## config.mk

```make
export PLATFORM = ihp-sg13g2
export DESIGN_NAME = ps2_key_receiver
export DESIGN_NICKNAME = d
export VERILOG_FILES = /design/src/rtl/ps2_key_receiver.sv
export SDC_FILE = /design/constraint.sdc
export NUM_CORES = 1
export LEC_CHECK = 0
export ABC_CLOCK_PERIOD_IN_PS = 2000
export BUFFER_PORTS_ARGS = -buffer_cell sg13g2_buf_2
export CORE_MARGIN = 30
export CORE_UTILIZATION = 52
export CTS_CLUSTER_SIZE = 7
export DETAILED_ROUTE_END_ITERATION = 12
export GPL_TIMING_DRIVEN = 0
export PLACE_DENSITY_LB_ADDON = 0.12
export SLEW_MARGIN = 20
export SYNTH_ARGS = -nofsm -noshare
export SYNTH_HDL_FRONTEND = slang
export SYNTH_SLANG_ARGS = --single-unit
export TNS_END_PERCENT = 30
```

## constraint.sdc

```tcl
create_clock -name CLK -period 2 [get_ports CLK]
set_input_delay 0.2 -clock CLK [delete_from_list [all_inputs] [get_ports CLK]]
set_output_delay 0.2 -clock CLK [all_outputs]
set_load 0.02 [all_outputs]
```

## src/rtl/ps2_key_receiver.sv

```systemverilog
// PS/2 keyboard receiver: synchronizes the keyboard lines, deframes 11-bit frames
// and tracks the held key as keycode/extended/detect.
module ps2_key_receiver #(
    parameter int TIMEOUT_CYCLES = 10000
) (
    input  logic       CLK,
    input  logic       RESET,
    input  logic       PS2C,
    input  logic       PS2D,
    output logic [7:0] keycode,
    output logic       extended,
    output logic       detect,
    output logic       frame_err
);
    // state | meaning
    // IDLE  | waiting for a start bit (falling PS2C with PS2D low)
    // RECV  | shifting in data, parity and stop bits under a timeout watch

    localparam int TW = $clog2(TIMEOUT_CYCLES + 1);
    localparam logic [TW-1:0] TMO_LOAD = TW'(TIMEOUT_CYCLES);

    typedef enum logic {IDLE, RECV} state_t;

    state_t        state;
    logic          c_s1, c_s2, c_s3;
    logic          d_s1, d_s2;
    logic [3:0]    bit_cnt;
    logic [TW-1:0] tmo_cnt;
    logic [8:0]    shreg;
    logic [7:0]    rx_byte;
    logic          byte_vld;
    logic          ext_pending, brk_pending;
    logic          relaunch;
    logic          fall;

    assign fall = c_s3 & ~c_s2;

    always_ff @(posedge CLK or posedge RESET) begin
        if (RESET) begin
            c_s1 <= 1'b1;
            c_s2 <= 1'b1;
            c_s3 <= 1'b1;
            d_s1 <= 1'b1;
            d_s2 <= 1'b1;
        end else begin
            c_s1 <= PS2C;
            c_s2 <= c_s1;
            c_s3 <= c_s2;
            d_s1 <= PS2D;
            d_s2 <= d_s1;
        end
    end

    // Timeout runs as a down-counter reloaded on every PS2C falling edge.
    always_ff @(posedge CLK or posedge RESET) begin
        if (RESET) begin
            state     <= IDLE;
            bit_cnt   <= '0;
            tmo_cnt   <= '0;
            shreg     <= '0;
            rx_byte   <= '0;
            byte_vld  <= 1'b0;
            frame_err <= 1'b0;
        end else begin
            byte_vld  <= 1'b0;
            frame_err <= 1'b0;
            case (state)
                IDLE: begin
                    if (fall && !d_s2) begin
                        state   <= RECV;
                        bit_cnt <= 4'd1;
                        tmo_cnt <= TMO_LOAD;
                    end
                end
                RECV: begin
                    if (fall) begin
                        tmo_cnt <= TMO_LOAD;
                        if (bit_cnt == 4'd10) begin
                            state   <= IDLE;
                            bit_cnt <= '0;
                            if (d_s2 && (^shreg)) begin
                                byte_vld <= 1'b1;
                                rx_byte  <= shreg[7:0];
                            end else begin
                                frame_err <= 1'b1;
                            end
                        end else begin
                            bit_cnt <= bit_cnt + 4'd1;
                            shreg   <= {d_s2, shreg[8:1]};
                        end
                    end else if (tmo_cnt == '0) begin
                        state     <= IDLE;
                        bit_cnt   <= '0;
                        frame_err <= 1'b1;
                    end else begin
                        tmo_cnt <= tmo_cnt - 1'b1;
                    end
                end
                default: state <= IDLE;
            endcase
        end
    end

    // A make of a different key drops detect for one cycle so the strobe stage re-fires.
    always_ff @(posedge CLK or posedge RESET) begin
        if (RESET) begin
            keycode     <= '0;
            extended    <= 1'b0;
            detect      <= 1'b0;
            ext_pending <= 1'b0;
            brk_pending <= 1'b0;
            relaunch    <= 1'b0;
        end else if (byte_vld) begin
            if (rx_byte == 8'hE0) begin
                ext_pending <= 1'b1;
            end else if (rx_byte == 8'hF0) begin
                brk_pending <= 1'b1;
            end else begin
                ext_pending <= 1'b0;
                brk_pending <= 1'b0;
                if (brk_pending) begin
                    if (rx_byte == keycode && ext_pending == extended)
                        detect <= 1'b0;
                end else if (!detect) begin
                    keycode  <= rx_byte;
                    extended <= ext_pending;
                    detect   <= 1'b1;
                end else if (rx_byte != keycode || ext_pending != extended) begin
                    keycode  <= rx_byte;
                    extended <= ext_pending;
                    detect   <= 1'b0;
                    relaunch <= 1'b1;
                end
            end
        end else if (relaunch) begin
            detect   <= 1'b1;
            relaunch <= 1'b0;
        end
    end
endmodule
```

## ihp-sg13g2_excerpts/config.mk

```make
# From ihp-sg13g2/config.mk (excerpt)
# The design's config.mk overrides what is set with ?=.
export DONT_USE_CELLS += \
sg13g2_lgcp_1 \
sg13g2_sighold \
sg13g2_slgcp_1 \
sg13g2_dfrbp_2
export CORE_MARGIN ?= 17.5
export PLACE_DENSITY ?= 0.65
export MIN_ROUTING_LAYER    ?= Metal2
export MAX_ROUTING_LAYER    ?= Metal5
```

## ihp-sg13g2_excerpts/tech.lef

```lef
# From ihp-sg13g2/lef/sg13g2_tech.lef (excerpt)
LAYER Metal1
  TYPE ROUTING ;
  DIRECTION HORIZONTAL ;
  PITCH 0.42 ;
  WIDTH 0.16 ;
END Metal1
LAYER Metal2
  TYPE ROUTING ;
  DIRECTION VERTICAL ;
  PITCH 0.48 ;
  WIDTH 0.20 ;
END Metal2
LAYER Metal3
  TYPE ROUTING ;
  DIRECTION HORIZONTAL ;
  PITCH 0.42 ;
  WIDTH 0.20 ;
END Metal3
LAYER Metal4
  TYPE ROUTING ;
  DIRECTION VERTICAL ;
  PITCH 0.48 ;
  WIDTH 0.20 ;
END Metal4
LAYER Metal5
  TYPE ROUTING ;
  DIRECTION HORIZONTAL ;
  PITCH 0.42 ;
  WIDTH 0.20 ;
END Metal5
# From ihp-sg13g2/lef/sg13g2_stdcell.lef (excerpt)
SITE CoreSite
  CLASS CORE ;
  SIZE 0.48 BY 3.78 ;
END CoreSite
```

## ihp-sg13g2_excerpts/setRC.tcl

```tcl
# From ihp-sg13g2/setRC.tcl (excerpt)
# Resistance in kohm and capacitance in pF, per um of wire. Final timing uses extracted values instead.
set_layer_rc -layer Metal2 -resistance 2.53519E-03 -capacitance 1.69121E-04
set_layer_rc -layer Metal3 -resistance 1.54329E-03 -capacitance 1.82832E-04
set_layer_rc -layer Metal4 -resistance 6.31424E-04 -capacitance 1.66454E-04
set_layer_rc -layer Metal5 -resistance 6.84051E-04 -capacitance 8.57431E-05
set_wire_rc -signal -resistance 2.07259E-03 -capacitance 1.73072E-04
set_wire_rc -clock -resistance 2.48603E-03 -capacitance 1.44812E-04
```

## ihp-sg13g2_excerpts/cells.lib

```liberty
/* An excerpt, not the whole library; the values are those that the flow read. Cells: for some kinds
   of gate, the type with the most total area after synthesis of run 1. Some cells of the worst
   setup path after layout of run 1 are included. Delay tables are given for some arcs of that path.
   Further tables are examples, with their first few index points only. Other cells, attributes and
   tables are omitted. */
/* ihp-sg13g2/lib/sg13g2_stdcell_typ_1p20V_25C.lib */
library (sg13g2_stdcell_typ_1p20V_25C) {
  delay_model : table_lookup;
  capacitive_load_unit (1,pf);
  leakage_power_unit : "1pW";
  time_unit : "1ns";
  voltage_unit : "1V";
  nom_temperature : 25;
  nom_voltage : 1.2;
  operating_conditions (sg13g2_stdcell_typ_1p20V_25C) {
    process : 1;
    temperature : 25;
    voltage : 1.2;
  }
  lu_table_template (TIMING_DELAY_7x7ds1) {
    variable_1 : input_net_transition;
    variable_2 : total_output_net_capacitance;
  }
  power_lut_template (passive_POWER_7x1ds1) {
    variable_1 : input_transition_time;
  }
  cell (sg13g2_a21oi_1) {
    area : 9.072;
    cell_leakage_power : 114.477;
    pin (Y) {
      direction : "output";
      function : "!((A1*A2)+B1)";
    }
    pin (A1) {
      direction : "input";
      capacitance : 0.00301392;
    }
    pin (A2) {
      direction : "input";
      capacitance : 0.00304949;
    }
    pin (B1) {
      direction : "input";
      capacitance : 0.00287829;
    }
  }
  cell (sg13g2_buf_4) {
    area : 14.5152;
    pin (X) {
      direction : "output";
      function : "A";
      timing () {
        related_pin : "A";
        timing_sense : positive_unate;
        timing_type : combinational;
        cell_rise (TIMING_DELAY_7x7ds1) {
          index_1 ("0.0186, 0.0966, 0.174, 0.3294, 0.6408, 1.263, 2.5074");
          index_2 ("0.001, 0.0936, 0.156, 0.2592, 0.432, 0.72, 1.2");
          values ( \
            "0.0708627, 0.146472, 0.190494, 0.262318, 0.382614, 0.582578, 0.915767", \
            "0.112562, 0.189354, 0.233147, 0.305124, 0.425221, 0.625319, 0.958699", \
            "0.142069, 0.221334, 0.264958, 0.336668, 0.456993, 0.657009, 0.989728", \
            "0.186016, 0.270647, 0.313167, 0.384914, 0.504516, 0.704125, 1.03711", \
            "0.250398, 0.343617, 0.387176, 0.458528, 0.576566, 0.774763, 1.10751", \
            "0.343592, 0.452729, 0.497676, 0.567669, 0.685707, 0.882699, 1.21466", \
            "0.476174, 0.609273, 0.659483, 0.731131, 0.84833, 1.04444, 1.3752" \
          );
        }
      }
    }
    pin (A) {
      direction : "input";
      capacitance : 0.00370215;
    }
  }
  cell (sg13g2_dfrbpq_1) {
    area : 48.9888;
    cell_leakage_power : 510.516;
    pin (Q) {
      direction : "output";
      function : "IQ";
    }
    pin (CLK) {
      direction : "input";
      capacitance : 0.00276968;
      internal_power () {
        rise_power (passive_POWER_7x1ds1) {
          index_1 ("0.0186, 0.0966, 0.174");
          values ( \
            "0.0110468, 0.0106605, 0.0106869" \
          );
        }
      }
    }
    pin (D) {
      direction : "input";
      capacitance : 0.00141962;
    }
    pin (RESET_B) {
      direction : "input";
      capacitance : 0.00508666;
    }
    ff (IQ,IQN) {
      clear : "RESET_B'";
      clocked_on : "CLK";
      next_state : "D";
    }
  }
  cell (sg13g2_mux2_1) {
    area : 18.144;
    cell_leakage_power : 246.339;
    pin (X) {
      direction : "output";
      function : "(!S*A0)+(S*A1)";
    }
    pin (A0) {
      direction : "input";
      capacitance : 0.00278055;
    }
    pin (A1) {
      direction : "input";
      capacitance : 0.00288461;
    }
    pin (S) {
      direction : "input";
      capacitance : 0.00505031;
    }
  }
  cell (sg13g2_o21ai_1) {
    area : 9.072;
    cell_leakage_power : 126.64;
    pin (Y) {
      direction : "output";
      function : "!((A1+A2)*B1)";
      timing () {
        related_pin : "A2";
        timing_sense : negative_unate;
        timing_type : combinational;
        cell_rise (TIMING_DELAY_7x7ds1) {
          index_1 ("0.0186, 0.0966, 0.174, 0.3294, 0.6408, 1.263, 2.5074");
          index_2 ("0.001, 0.0234, 0.039, 0.0648, 0.108, 0.18, 0.3");
          values ( \
            "0.0584838, 0.216364, 0.323736, 0.501108, 0.797254, 1.29094, 2.11355", \
            "0.0878974, 0.251992, 0.359716, 0.537206, 0.834034, 1.32767, 2.1505", \
            "0.108542, 0.286795, 0.394957, 0.572486, 0.869307, 1.3633, 2.186", \
            "0.138326, 0.351492, 0.466028, 0.646014, 0.942668, 1.43697, 2.25916", \
            "0.182284, 0.454787, 0.590403, 0.787454, 1.09313, 1.58775, 2.4096", \
            "0.246029, 0.602823, 0.773941, 1.01491, 1.36082, 1.8818, 2.7062", \
            "0.341258, 0.812032, 1.03885, 1.34698, 1.78162, 2.39048, 3.28783" \
          );
        }
      }
    }
    pin (A1) {
      direction : "input";
      capacitance : 0.00337155;
    }
    pin (A2) {
      direction : "input";
      capacitance : 0.0033406;
    }
    pin (B1) {
      direction : "input";
      capacitance : 0.00320963;
    }
  }
  cell (sg13g2_xor2_1) {
    area : 14.5152;
    cell_leakage_power : 184.817;
    pin (X) {
      direction : "output";
      function : "(A^B)";
    }
    pin (A) {
      direction : "input";
      capacitance : 0.00574527;
    }
    pin (B) {
      direction : "input";
      capacitance : 0.00513561;
    }
  }
}
```

== The excerpt's cells in the synthesized netlist of run 1 ==
{| class="wikitable"
|+ Instances and area
! cell !! count !! total area (um2)
|-
| dfrbpq_1 || 56 || 2743.4
|-
| mux2_1 || 28 || 508.0
|-
| o21ai_1 || 25 || 226.8
|-
| xor2_1 || 9 || 130.6
|-
| a21oi_1 || 13 || 117.9
|-
| buf_4 || 2 || 29.0
|-
| other types (22) || 108 || 986.9
|-
| all cells || 241 || 4742.7
|}

== Cell delays on the worst setup path of the routed design of run 1 ==
Loads are pin plus wire capacitance. Wire resistance can move a delay away from a plain table lookup.

* Path type: register to register
* Launch clock arrival: 0.2308 ns

{| class="wikitable"
|+ Arcs
! cell !! arc !! transitions !! input wire delay (ns) !! input slew (ns) !! fanout !! load (pF) !! cell delay (ns)
|-
| dfrbpq_1 || CLK -> Q || rise -> fall || 0.0000 || 0.0469 || 5 || 0.0238 || 0.2236
|-
| xor2_1 || B -> X || fall -> fall || 0.0001 || 0.0788 || 1 || 0.0049 || 0.1160
|-
| nor4_1 || A -> Y || fall -> rise || 0.0000 || 0.0621 || 1 || 0.0046 || 0.1735
|-
| nand4_1 || D -> Y || rise -> fall || 0.0000 || 0.1435 || 3 || 0.0215 || 0.2881
|-
| o21ai_1 || A2 -> Y || fall -> rise || 0.0003 || 0.2628 || 1 || 0.0048 || 0.1596
|-
| buf_4 || A -> X || rise -> rise || 0.0000 || 0.1184 || 8 || 0.0513 || 0.1624
|-
| mux2_1 || S -> X || rise -> fall || 0.0003 || 0.0681 || 1 || 0.0038 || 0.1680
|}

* Data arrival time: 1.5228 ns
* Data required time: 2.1186 ns
* Path slack: 0.5959 ns

==> load_flow_metrics.sql, run 1 <==
INSERT INTO impl_metrics (metric_group, metric, value, unit) VALUES
('placement', 'place_worst_setup_slack', '0.609', 'ns'),
('routing', 'route.detailed.vias_per_inst', '6.09', ''),
('timing', 'setup_tns', '0', 'ns'),
('layout', 'final.fill_count', '468', ''),
('clock_network', 'cts_num_sinks', '56', ''),
('grt', 'global_route.peak_usage_layer', 'Metal2', ''),
('timing', 'layout_setup_ws', '0.596', 'ns'),
('timing', 'maxSlewViolCount', '0', ''),
('layout', 'total_number_of_nets_in_the_final_design', '281', ''),
('placement', 'dp_hpwl', '4.96', 'mm'),
('logic_synthesis', 'main_combinational_cell_family_by_area_after_synthesis', 'simple AND/OR/NAND/NOR gates', ''),
('timing', 'setup_viol_count_final', '0', ''),
('clock_network', 'post_cts_resize_count', '0', ''),
('grt', 'maximum_number_of_pins_on_one_net_before_global_route_repair', '9', ''),
('logic_synthesis', 'postSynth.topFlopCell', 'sg13g2_dfrbpq_1', ''),
('floorplan', 'total_die_area', '24200', 'µm²'),
('logic_synthesis', 'synth_nets', '245', ''),
('routing', 'wire_per_inst', '24.0', 'µm'),
('job', 'max-cap-violations', '0', ''),
('timing', 'worst_hold_slack', '0.0675', 'ns'),
('worst_setup_path', 'critical_path.cell_chain', 'xor2_1 > nor4_1 > nand4_1 > o21ai_1 > buf_4 > mux2_1', ''),
('clock_network', 'cts.path.max_buffers', '2', ''),
('run_status', 'run_status', 'completed', ''),
('grt', 'grt_use_total', '3.78', '%'),
('worst_setup_path', 'timing.critical_path.slowest_cell_delay', '0.29', 'ns'),
('min_path', 'hold_class', 'input pin to flip-flop', ''),
('worst_setup_path', 'worstSetupStartpointType', 'flip-flop', ''),
('worst_setup_path', 'crit_required', '2.12', 'ns'),
('pwr', 'share_clk_of_total_power', '13.2', '%'),
('routing', 'drt_wl_total', '6.60', 'mm'),
('timing', 'period_needed', '1.40', 'ns'),
('clock_network', 'cts_setup_buffers', '0', ''),
('grt', 'antenna_violations_before_repair', '0', ''),
('logic_synthesis', 'synth_seq_cells', '56', ''),
('layout', 'mostFrequentLayoutCells', 'sg13g2_dfrbpq_1, sg13g2_mux2_1, sg13g2_o21ai_1', ''),
('pwr', 'power_per_cell_area', '575', 'nW/µm²'),
('layout', 'antenna_cells_inserted', '0', ''),
('clock_network', 'clock_tree_from_tritoncts', 'done', ''),
('logic_synthesis', 'synth-compound-area-share', '9.25', '%'),
('floorplan', 'die_h', '156', 'µm'),
('logic_synthesis', 'synth_simple_gate_area_share', '14.6', '%'),
('routing', 'drt_iter0_markers', '87', ''),
('logic_synthesis', 'synth.top_cells.by_area', 'sg13g2_dfrbpq_1, sg13g2_mux2_1, sg13g2_o21ai_1', ''),
('worst_setup_path', 'slowest_stage', 'sg13g2_nand4_1', ''),
('timing', 'maxClockFrequency', '712', 'MHz'),
('clock_network', 'clkTransAtPathRegs', '0.05', 'ns'),
('floorplan', 'floorplan.io_pins', '15', ''),
('clock_network', 'numCtsBuffers', '9', ''),
('logic_synthesis', 'yosysUniqueCellTypes', '28', ''),
('layout', 'synthToLayoutAreaGrowth', '7.12', '%'),
('logic_synthesis', 'ys.warnings.count', '1', ''),
('floorplan', 'design.core.area', '8980', 'µm²'),
('routing', 'antenna_violating_nets_post_route', '0', ''),
('logic_synthesis', 'postSynthCellCount', '241', ''),
('grt', 'first_global_vias', '1718', ''),
('floorplan', 'n_tap_cell', '0', ''),
('layout', 'final_common_cell', 'sg13g2_dfrbpq_1', ''),
('logic_synthesis', 'synthesis.area', '4740', 'µm²'),
('timing', 'hold_violations_final', '0', ''),
('timing', 'timing_worst_slew_pin_value', '0.306', 'ns'),
('layout', 'post_route_cells_drive_above_1_share', '11.6', '%'),
('pwr', 'swShare', '21.9', '%'),
('logic_synthesis', 'yosys.area_share.xor_xnor', '5.20', '%'),
('worst_setup_path', 'worstSetupEndpointType', 'flip-flop', ''),
('grt', 'wire_length_of_the_first_global_routing_pass', '10.3', 'mm'),
('logic_synthesis', 'syn_area_per_cell', '19.7', 'µm²'),
('worst_setup_path', 'critical_path_class', 'flip-flop to flip-flop', ''),
('routing', 'drc', '0', ''),
('routing', 'route.vias.total', '1675', ''),
('timing', 'finalClockSkew', '0.00636', 'ns'),
('clock_network', 'clk-insertion-delay-late', '0.24', 'ns');
## cell usage after synthesis, types with 7 or more instances
cell / n
sg13g2_a21oi_1: 13
sg13g2_dfrbpq_1: 56
sg13g2_inv_1: 14
sg13g2_mux2_1: 28
sg13g2_nand2_1: 14
sg13g2_nor2_1: 16
sg13g2_nor2b_1: 7
sg13g2_nor3_1: 9
sg13g2_o21ai_1: 25
sg13g2_xnor2_1: 8
sg13g2_xor2_1: 9
## path summary, 6_finish.rpt
kind | startpoint | end | slack [ns] | cells after the start
min in group asynchronous | RESET | rx_byte[7] | 0.38 | 3
max in group asynchronous | RESET | brk_pending | 1.07 | 5
setup reg to reg | rx_byte[4] | keycode[4] | 0.60 | 6
hold reg to reg | d_s1 | d_s2 | 0.20 | 0
setup / recovery | rx_byte[4] | keycode[4] | 0.60 | 6
hold / removal | PS2C | c_s1 | 0.07 | 2
## flip-flops by register name, indices dropped and copies added (netlist names)
signal and cells:
brk_pending 1, shreg 9, relaunch 1, state 1, c_s2 1, frame_err 1
rx_byte 8, d_s2 1, detect 1, tmo_cnt 14, ext_pending 1, c_s3 1
keycode 8, d_s1 1, extended 1, byte_vld 1, bit_cnt 4, c_s1 1
## kinds of logic (layout without fill, tap and decap cells)
| logic type | count (synthesis) | in the layout |
|---|---|---|
| AND/OR/NAND/NOR | 77 | 77 |
| flip-flops | 56 | 56 |
| AO/OA/AOI/OAI | 46 | 46 |
| multiplexers | 28 | 28 |
| XOR/XNOR | 17 | 17 |
| buffers and inverters | 17 | 51 |
## worst max-delay path, delay by kind of cell, from the launching register on
kind / cells / cell delay, ns
mux: 1 / 0.17
buf+inv: 1 / 0.16
compound gates: 1 / 0.16
flops: 1 / 0.22
simple gates: 2 / 0.46
xor+xnor: 1 / 0.12
## through the flow
stage                     utilization, %  instance area (µm²)  total power [mW]  instances
after global routing                56.6                 5080              3.06        275
after global placement              54.2                 4870              2.54        255
after floorplan                        -                 4740              2.43        241
final                               56.6                 5080              2.92        275
after detailed placement            55.1                 4950              2.56        266
after CTS                           56.6                 5080              2.94        275
## final cells by class
| cell class | count | area (µm²) | area share, % |
|---|---|---|---|
| buffer | 3 | 38.1 | 0.750 |
| clock buffer | 9 | 131 | 2.57 |
| inverter | 14 | 76.2 | 1.50 |
| multi-input combinational | 168 | 1890 | 37.1 |
| sequential | 56 | 2740 | 54.0 |
| timing repair buffer | 25 | 207 | 4.07 |
## power groups by stage
stage               clock, mW  sequential (mW)  combinational (mW)
floorplan                   0             1.95               0.478
global placement            0             1.98               0.557
CTS                     0.403             1.96               0.578
global route            0.440             1.98               0.634
detailed placement          0             1.98               0.573
finish                  0.386             1.96               0.575
## per-layer routing
layer,routed length (µm),part of all wire (%)
Metal2,3750,57
Metal3,2820,43
Metal4,34,0.52
Metal5,0,0
Power figures use the tool's default switching activity.
==> inputs of run 2 (changes only) <==
ABC_AREA = 1   (was default)
ABC_CLOCK_PERIOD_IN_PS = 1160   (was 2000)
clock period = 1.16 ns   (was 2 ns; I/O delays follow)
==> load_flow_metrics.sql, run 2 <==
INSERT INTO impl_metrics (metric_group, metric, value, unit) VALUES
('floorplan', 'floorplan.io_pins', '15', ''),
('timing', 'hold_violations_final', '0', ''),
('pwr', 'power_per_cell_area', '919', 'nW/µm²'),
('timing', 'maxClockFrequency', '674', 'MHz'),
('logic_synthesis', 'synthMostInstantiatedCell', 'sg13g2_nand2_1', ''),
('layout', 'antenna_cells_inserted', '0', ''),
('worst_setup_path', 'cp_max_fo', '8', ''),
('logic_synthesis', 'synth_common_cells', 'sg13g2_nand2_1, sg13g2_dfrbpq_1, sg13g2_inv_1', ''),
('floorplan', 'total_die_area', '24600', 'µm²'),
('logic_synthesis', 'syn_area_per_cell', '16.2', 'µm²'),
('layout', 'largest_registers', 'tmo_cnt (14), shreg (9)', ''),
('logic_synthesis', 'yosysUniqueCellTypes', '27', ''),
('clock_network', 'clock_tree_from_tritoncts', 'done', ''),
('routing', 'drt_iter0_markers', '100', ''),
('timing', 'layout_setup_ws', '-0.324', 'ns'),
('worst_setup_path', 'setup.reg_to_reg.worst_slack', '-0.32', 'ns'),
('worst_setup_path', 'worstPathArrival', '1.60', 'ns'),
('grt', 'wire_length_of_the_first_global_routing_pass', '12.7', 'mm'),
('routing', 'antenna_violating_nets_post_route', '0', ''),
('timing', 'setup_viol_count_final', '37', ''),
('timing', 'timing_worst_slew_pin_value', '0.268', 'ns'),
('routing', 'drc', '0', ''),
('clock_network', 'clock_tree.htree_level_count', '3', ''),
('clock_network', 'clkTransAtPathRegs', '0.05', 'ns'),
('routing', 'route.vias.total', '2157', ''),
('clock_network', 'cts_num_sinks', '56', ''),
('logic_synthesis', 'synth.top_cells.by_area', 'sg13g2_dfrbpq_1, sg13g2_nand2_1, sg13g2_o21ai_1', ''),
('worst_setup_path', 'worstSetupEndpointType', 'flip-flop', ''),
('grt', 'first_global_vias', '2168', ''),
('floorplan', 'std_cell_rows', '25', ''),
('floorplan', 'initial_utilization', '53.4', '%'),
('timing', 'layout_worst_path_cycle_share', '128', '%'),
('clock_network', 'numCtsBuffers', '9', ''),
('timing', 'maxSlewViolCount', '0', ''),
('timing', 'worst_hold_slack', '0.200', 'ns'),
('floorplan', 'die_h', '157', 'µm'),
('run_status', 'violated_checks', 'negative setup slack', ''),
('worst_setup_path', 'worst_r2r_path_depth', '11', ''),
('grt', 'global_route.peak_usage_layer', 'Metal2', ''),
('timing', 'max-slew-margin-rel', '89.3', '%'),
('clock_network', 'cts.path.max_buffers', '2', ''),
('timing', 'finalClockSkew', '0.00530', 'ns'),
('timing', 'period_needed', '1.48', 'ns'),
('layout', 'finish.utilization', '62.3', '%'),
('grt', 'overflow', '0', ''),
('grt', 'maximum_number_of_pins_on_one_net_before_global_route_repair', '9', ''),
('layout', 'final_common_cell', 'sg13g2_nand2_1', ''),
('timing', 'max_fanout_violation_count', '0', ''),
('routing', 'route.detailed.vias_per_inst', '5.80', ''),
('floorplan', 'chipWidth', '157', 'µm'),
('logic_synthesis', 'synth.largest_area_cell', 'sg13g2_dfrbpq_1', ''),
('routing', 'drt_first_pass_iters', '6', ''),
('grt', 'grt_util_metal3', '7.24', '%'),
('pwr', 'post-layout-total-power', '5.22', 'mW'),
('worst_setup_path', 'critical_path.reg2reg.endpoint', 'tmo_cnt[7]', ''),
('layout', 'largest_register_ff_count', '14', ''),
('pwr', 'leakage_dissipation', '248', 'nW'),
('floorplan', 'n_tap_cell', '0', ''),
('min_path', 'worstHoldPathCells', '0', ''),
('grt', 'antenna_violations_before_repair', '0', ''),
('worst_setup_path', 'worstSetupStartpointType', 'flip-flop', ''),
('logic_synthesis', 'postSynthCellCount', '300', ''),
('grt', 'grt_use_total', '4.55', '%'),
('layout', 'post_route_cells_drive_above_1_share', '17.2', '%'),
('logic_synthesis', 'postSynth.topFlopCell', 'sg13g2_dfrbpq_1', ''),
('run_status', 'run_status', 'finished with violations', ''),
('worst_setup_path', 'critical_path_class', 'flip-flop to flip-flop', ''),
('logic_synthesis', 'synth_seq_cells', '56', ''),
('worst_setup_path', 'crit_required', '1.28', 'ns'),
('logic_synthesis', 'synthesis.area', '4870', 'µm²'),
('worst_setup_path', 'timing.critical_path.from', 'tmo_cnt[2]', ''),
('layout', 'total_number_of_nets_in_the_final_design', '371', ''),
('worst_setup_path', 'crit-reg2reg-launch', 'tmo_cnt[2]', ''),
('pwr', 'peakVddDrop', '11.9', 'mV'),
('worst_setup_path', 'cp-endpoint', 'tmo_cnt[7]', ''),
('placement', 'gpl.final_weighted_congestion', '0.461', ''),
('clock_network', 'clk-insertion-delay-late', '0.23', 'ns'),
('layout', 'mostFrequentLayoutCells', 'sg13g2_nand2_1, sg13g2_dfrbpq_1, sg13g2_buf_1', ''),
('timing', 'rsz_0062_raised_after_global_routing', 'true', ''),
('grt', 'global_route.usage.metal2', '11.4', '%'),
('routing', 'wire_per_inst', '20.9', 'µm'),
('floorplan', 'design.core.area', '9120', 'µm²'),
('logic_synthesis', 'ys.warnings.count', '1', ''),
('logic_synthesis', 'synth_seq_area_share', '56.4', '%'),
('min_path', 'hold_class', 'flip-flop to flip-flop', ''),
('logic_synthesis', 'synth_nets', '304', ''),
('layout', 'synthToLayoutAreaGrowth', '16.7', '%'),
('grt', 'gr_layer_usage_metal4', '0', '%'),
('job', 'max-cap-violations', '0', ''),
('placement', 'io_buffers', '14', ''),
('clock_network', 'cts_root_buffer', 'sg13g2_buf_4', ''),
('logic_synthesis', 'synth_top_cell_area_share', '56.4', '%'),
('layout', 'max_flop_register', 'tmo_cnt', ''),
('placement', 'dp_hpwl', '5.55', 'mm'),
('routing', 'drt_wl_total', '7.79', 'mm');
==> run 2: changes by cell type after synthesis, moves of 4 or more <==
cell            previous run  this run
sg13g2_nor3_1              9         3
sg13g2_a21oi_1            13        22
sg13g2_a22oi_1             4         0
sg13g2_nand4_1             2         7
sg13g2_and2_1              5         1
sg13g2_inv_1              14        39
sg13g2_nand2_2             1         7
sg13g2_nand3_1             5        17
sg13g2_nand2_1            14        62
sg13g2_mux2_1             28         5
sg13g2_buf_1               0         6
sg13g2_xor2_1              9         5
==> run 2: worst max-delay path, cell delays in order (launching register included) <==
cell,delay (ns)
sg13g2_dfrbpq_2,0.21
sg13g2_inv_2,0.04
sg13g2_nand4_1,0.17
sg13g2_nor3_2,0.12
sg13g2_nand4_1,0.19
sg13g2_nor3_2,0.12
sg13g2_nand4_1,0.19
sg13g2_nand2_2,0.09
sg13g2_buf_8,0.10
sg13g2_buf_16,0.07
sg13g2_nand2_2,0.04
sg13g2_nand2_2,0.03
==> run 2: final cells by class <==
| type | instances | area [µm²] |
|---|---|---|
| fillers | 456 | 3430 |
| inverters | 39 | 221 |
| repair buffers | 56 | 555 |
| flip-flops and latches | 56 | 2750 |
| multi-input cells | 197 | 1880 |
| plain buffers | 8 | 94.3 |
| clock buffers | 16 | 181 |
==> run 2: stage by stage <==
step,setup slack (ns),std cells,instance area (µm²),setup TNS [ns]
CTS,-0.317,371,5580,-10.05
global route,-0.448,372,5680,-12.33
global placement,-0.456,314,5000,-12.85
detailed placement,-0.699,332,5130,-16.45
finish,-0.324,372,5680,-7.64
floorplan,-0.243,300,4870,-5.22
==> run 2: worst min-delay path by stage <==
stage,startpoint,endpoint,slack (ns)
after global placement,d_s1,d_s2,0.19
final,c_s1,c_s2,0.20
after detailed placement,c_s1,c_s2,0.19
after global routing,c_s1,c_s2,0.21
after CTS,c_s1,c_s2,0.20
after floorplan,PS2C,c_s1,0.17
==> run 2: where the power goes <==
group / internal, mW / switching [mW] / total, mW
Combinational: 0.505 / 0.655 / 1.16
Sequential: 3.10 / 0.190 / 3.29
Clock: 0.354 / 0.417 / 0.771
==> run 2: cell families after synthesis <==
| logic type | share of synthesized area [%] |
|---|---|
| buf+inv | 5.93 |
| simple gates | 22.0 |
| mux | 1.86 |
| xor+xnor | 4.17 |
| compound gates | 9.69 |
| flops | 56.4 |
==> run 2: layer usage <==
metal | wire, µm | vias up
Metal3 | 3460 | 37
Metal4 | 151 | 4
Metal5 | 12 | -
Metal1 | - | 1160
Metal2 | 4170 | 956
==> run 2: what timing repair did <==
| action | 4_1_cts | 5_1_grt |
|---|---|---|
| endpoints found under the hold margin | 2 | 0 |
| cloned | 0 | 0 |
| gates resized for setup | 16 | 21 |
| pin swaps | 14 | 9 |
| hold buffers | 2 | 0 |
| setup buffers | 27 | 2 |
| setup endpoints to repair | 45 | 48 |
==> inputs of run 3 (changes only) <==
SKIP_LAST_GASP = 1   (was default)
==> load_flow_metrics.sql, run 3 (same netlist as run 2, synthesis figures left out) <==
INSERT INTO impl_metrics (metric_group, metric, value, unit) VALUES
('timing', 'rsz_0062_raised_after_global_routing', 'true', ''),
('clock_network', 'cts_root_buffer', 'sg13g2_buf_4', ''),
('routing', 'drt_wl_total', '7.80', 'mm'),
('floorplan', 'design.core.area', '9120', 'µm²'),
('routing', 'wire_per_inst', '21.0', 'µm'),
('worst_setup_path', 'slowest_stage', 'sg13g2_dfrbpq_2', ''),
('grt', 'overflow', '0', ''),
('routing', 'route.vias.total', '2147', ''),
('min_path', 'worstHoldPathCells', '0', ''),
('timing', 'finalClockSkew', '0.00499', 'ns'),
('min_path', 'worstHoldStart', 'c_s1', ''),
('routing', 'drt_iter0_markers', '86', ''),
('routing', 'drc', '0', ''),
('layout', 'post_route_cells_drive_above_1_share', '14.2', '%'),
('grt', 'antenna_violations_before_repair', '0', ''),
('clock_network', 'cts_num_sinks', '56', ''),
('layout', 'finish.utilization', '61.4', '%'),
('worst_setup_path', 'worstSetupEndpointType', 'flip-flop', ''),
('worst_setup_path', 'critical_path_class', 'flip-flop to flip-flop', ''),
('clock_network', 'numCtsBuffers', '9', ''),
('timing', 'hold_violations_final', '0', ''),
('run_status', 'violated_checks', 'negative setup slack', ''),
('timing', 'period_needed', '1.49', 'ns'),
('timing', 'max_fanout_violation_count', '0', ''),
('grt', 'first_global_vias', '2168', ''),
('worst_setup_path', 'worstSetupStartpointType', 'flip-flop', ''),
('layout', 'largest_registers', 'tmo_cnt (14), shreg (9)', ''),
('worst_setup_path', 'worstPathArrival', '1.60', 'ns'),
('floorplan', 'die_h', '157', 'µm'),
('timing', 'maxSlewViolCount', '0', ''),
('worst_setup_path', 'timing.critical_path.from', 'tmo_cnt[2]', ''),
('worst_setup_path', 'cp_max_fo', '8', ''),
('pwr', 'power_per_cell_area', '925', 'nW/µm²'),
('timing', 'layout_worst_path_cycle_share', '128', '%'),
('worst_setup_path', 'crit-reg2reg-launch', 'tmo_cnt[2]', ''),
('clock_network', 'clkTransAtPathRegs', '0.05', 'ns'),
('grt', 'wire_length_of_the_first_global_routing_pass', '12.7', 'mm'),
('floorplan', 'n_tap_cell', '0', ''),
('routing', 'antenna_violating_nets_post_route', '0', ''),
('floorplan', 'total_die_area', '24600', 'µm²'),
('worst_setup_path', 'timing.critical_path.slowest_cell_delay', '0.21', 'ns'),
('layout', 'final.fill_count', '465', ''),
('timing', 'max-slew-margin-rel', '89.4', '%'),
('clock_network', 'clk-insertion-delay-late', '0.24', 'ns'),
('worst_setup_path', 'setup.reg_to_reg.worst_slack', '-0.33', 'ns'),
('routing', 'drt_first_pass_iters', '4', ''),
('grt', 'grt_use_total', '4.55', '%'),
('timing', 'maxClockFrequency', '673', 'MHz'),
('min_path', 'hold_class', 'flip-flop to flip-flop', ''),
('placement', 'io_buffers', '14', ''),
('layout', 'mostFrequentLayoutCells', 'sg13g2_nand2_1, sg13g2_dfrbpq_1, sg13g2_buf_1', ''),
('clock_network', 'clock_tree.htree_level_count', '3', ''),
('job', 'max-cap-violations', '0', ''),
('worst_setup_path', 'crit_required', '1.28', 'ns'),
('pwr', 'peakVddDrop', '13.3', 'mV'),
('run_status', 'run_status', 'finished with violations', ''),
('floorplan', 'chipWidth', '157', 'µm'),
('timing', 'layout_setup_ws', '-0.326', 'ns'),
('min_path', 'endpoint_worst_hold', 'c_s2', ''),
('layout', 'max_flop_register', 'tmo_cnt', ''),
('layout', 'synthToLayoutAreaGrowth', '15.0', '%'),
('floorplan', 'floorplan.io_pins', '15', ''),
('timing', 'setup_tns', '-9.30', 'ns'),
('grt', 'maximum_number_of_pins_on_one_net_before_global_route_repair', '9', ''),
('timing', 'setup_viol_count_final', '45', ''),
('placement', 'gpl.final_weighted_congestion', '0.461', ''),
('pwr', 'post-layout-total-power', '5.18', 'mW'),
('placement', 'dp_hpwl', '5.55', 'mm'),
('layout', 'total_number_of_nets_in_the_final_design', '371', ''),
('clock_network', 'clock_tree_from_tritoncts', 'done', ''),
('timing', 'timing_worst_slew_pin_value', '0.265', 'ns'),
('floorplan', 'initial_utilization', '53.4', '%'),
('pwr', 'leakage_dissipation', '250', 'nW'),
('worst_setup_path', 'critical_path.reg2reg.endpoint', 'tmo_cnt[7]', ''),
('worst_setup_path', 'worst_r2r_path_depth', '11', ''),
('routing', 'route.detailed.vias_per_inst', '5.77', ''),
('layout', 'final_common_cell', 'sg13g2_nand2_1', ''),
('clock_network', 'cts.path.max_buffers', '2', ''),
('worst_setup_path', 'critical_path.cell_chain', 'inv_2 > nand4_1 > nor3_2 > nand4_1 > nor3_2 > nand4_1 > nand2_2 > buf_8 > buf_16 > nand2_2 > nand2_2', ''),
('layout', 'largest_register_ff_count', '14', ''),
('floorplan', 'std_cell_rows', '25', ''),
('layout', 'antenna_cells_inserted', '0', '');
## run 3: worst max-delay path by stage
stage,to,slack (ns),cells past startpoint
finish,tmo_cnt[7],-0.33,11
floorplan,tmo_cnt[1],-0.24,10
global placement,tmo_cnt[13],-0.46,9
global route,tmo_cnt[7],-0.45,11
CTS,tmo_cnt[2],-0.32,11
detailed placement,tmo_cnt[13],-0.70,10
## run 3: repair_timing
item / CTS / global route
hold buffers: 2 / 0
hold endpoints to repair: 2 / 0
resized for setup: 15 / 6
pin swaps: 13 / 7
endpoints found under the setup margin: 45 / 48
setup buffers: 27 / 2
## run 3: final cells by class
| cell class | count | area, µm² | area share [%] |
|---|---|---|---|
| sequential | 56 | 2750 | 49.1 |
| inverter | 39 | 220 | 3.92 |
| buffer | 8 | 78.0 | 1.39 |
| multi-input combinational | 197 | 1860 | 33.3 |
| timing repair buffer | 56 | 506 | 9.04 |
| clock buffer | 16 | 181 | 3.24 |
## run 3: where the power goes
part,internal (mW),switching (mW),total [mW]
Combinational,0.494,0.629,1.12
Clock,0.354,0.417,0.771
Sequential,3.09,0.191,3.29
## run 3: per-layer routing
| metal | vias up | track usage (%) | wire length [µm] |
|---|---|---|---|
| Metal1 | 1159 | - | - |
| Metal2 | 966 | 11.4 | 4190 |
| Metal3 | 22 | 7.24 | 3490 |
| Metal4 | 0 | 0 | 120 |
| Metal5 | - | 0 | 0 |
## run 3: stage by stage
step           cells  hold WS, ns  instance area [µm²]  worst slack, ns
3_3_place_gp     314        0.186                 5000           -0.456
5_1_grt          372        0.209                 5600           -0.448
4_1_cts          371        0.202                 5580           -0.317
6_report         372        0.200                 5600           -0.326
3_5_place_dp     332        0.187                 5130           -0.699
2_1_floorplan    300        0.167                 4870           -0.243
## run 3: worst max-delay path: cells and delay by family, from the launching register on
family | cells | cell delay (ns)
buf+inv | 3 | 0.21
flops | 1 | 0.21
simple gates | 8 | 0.95
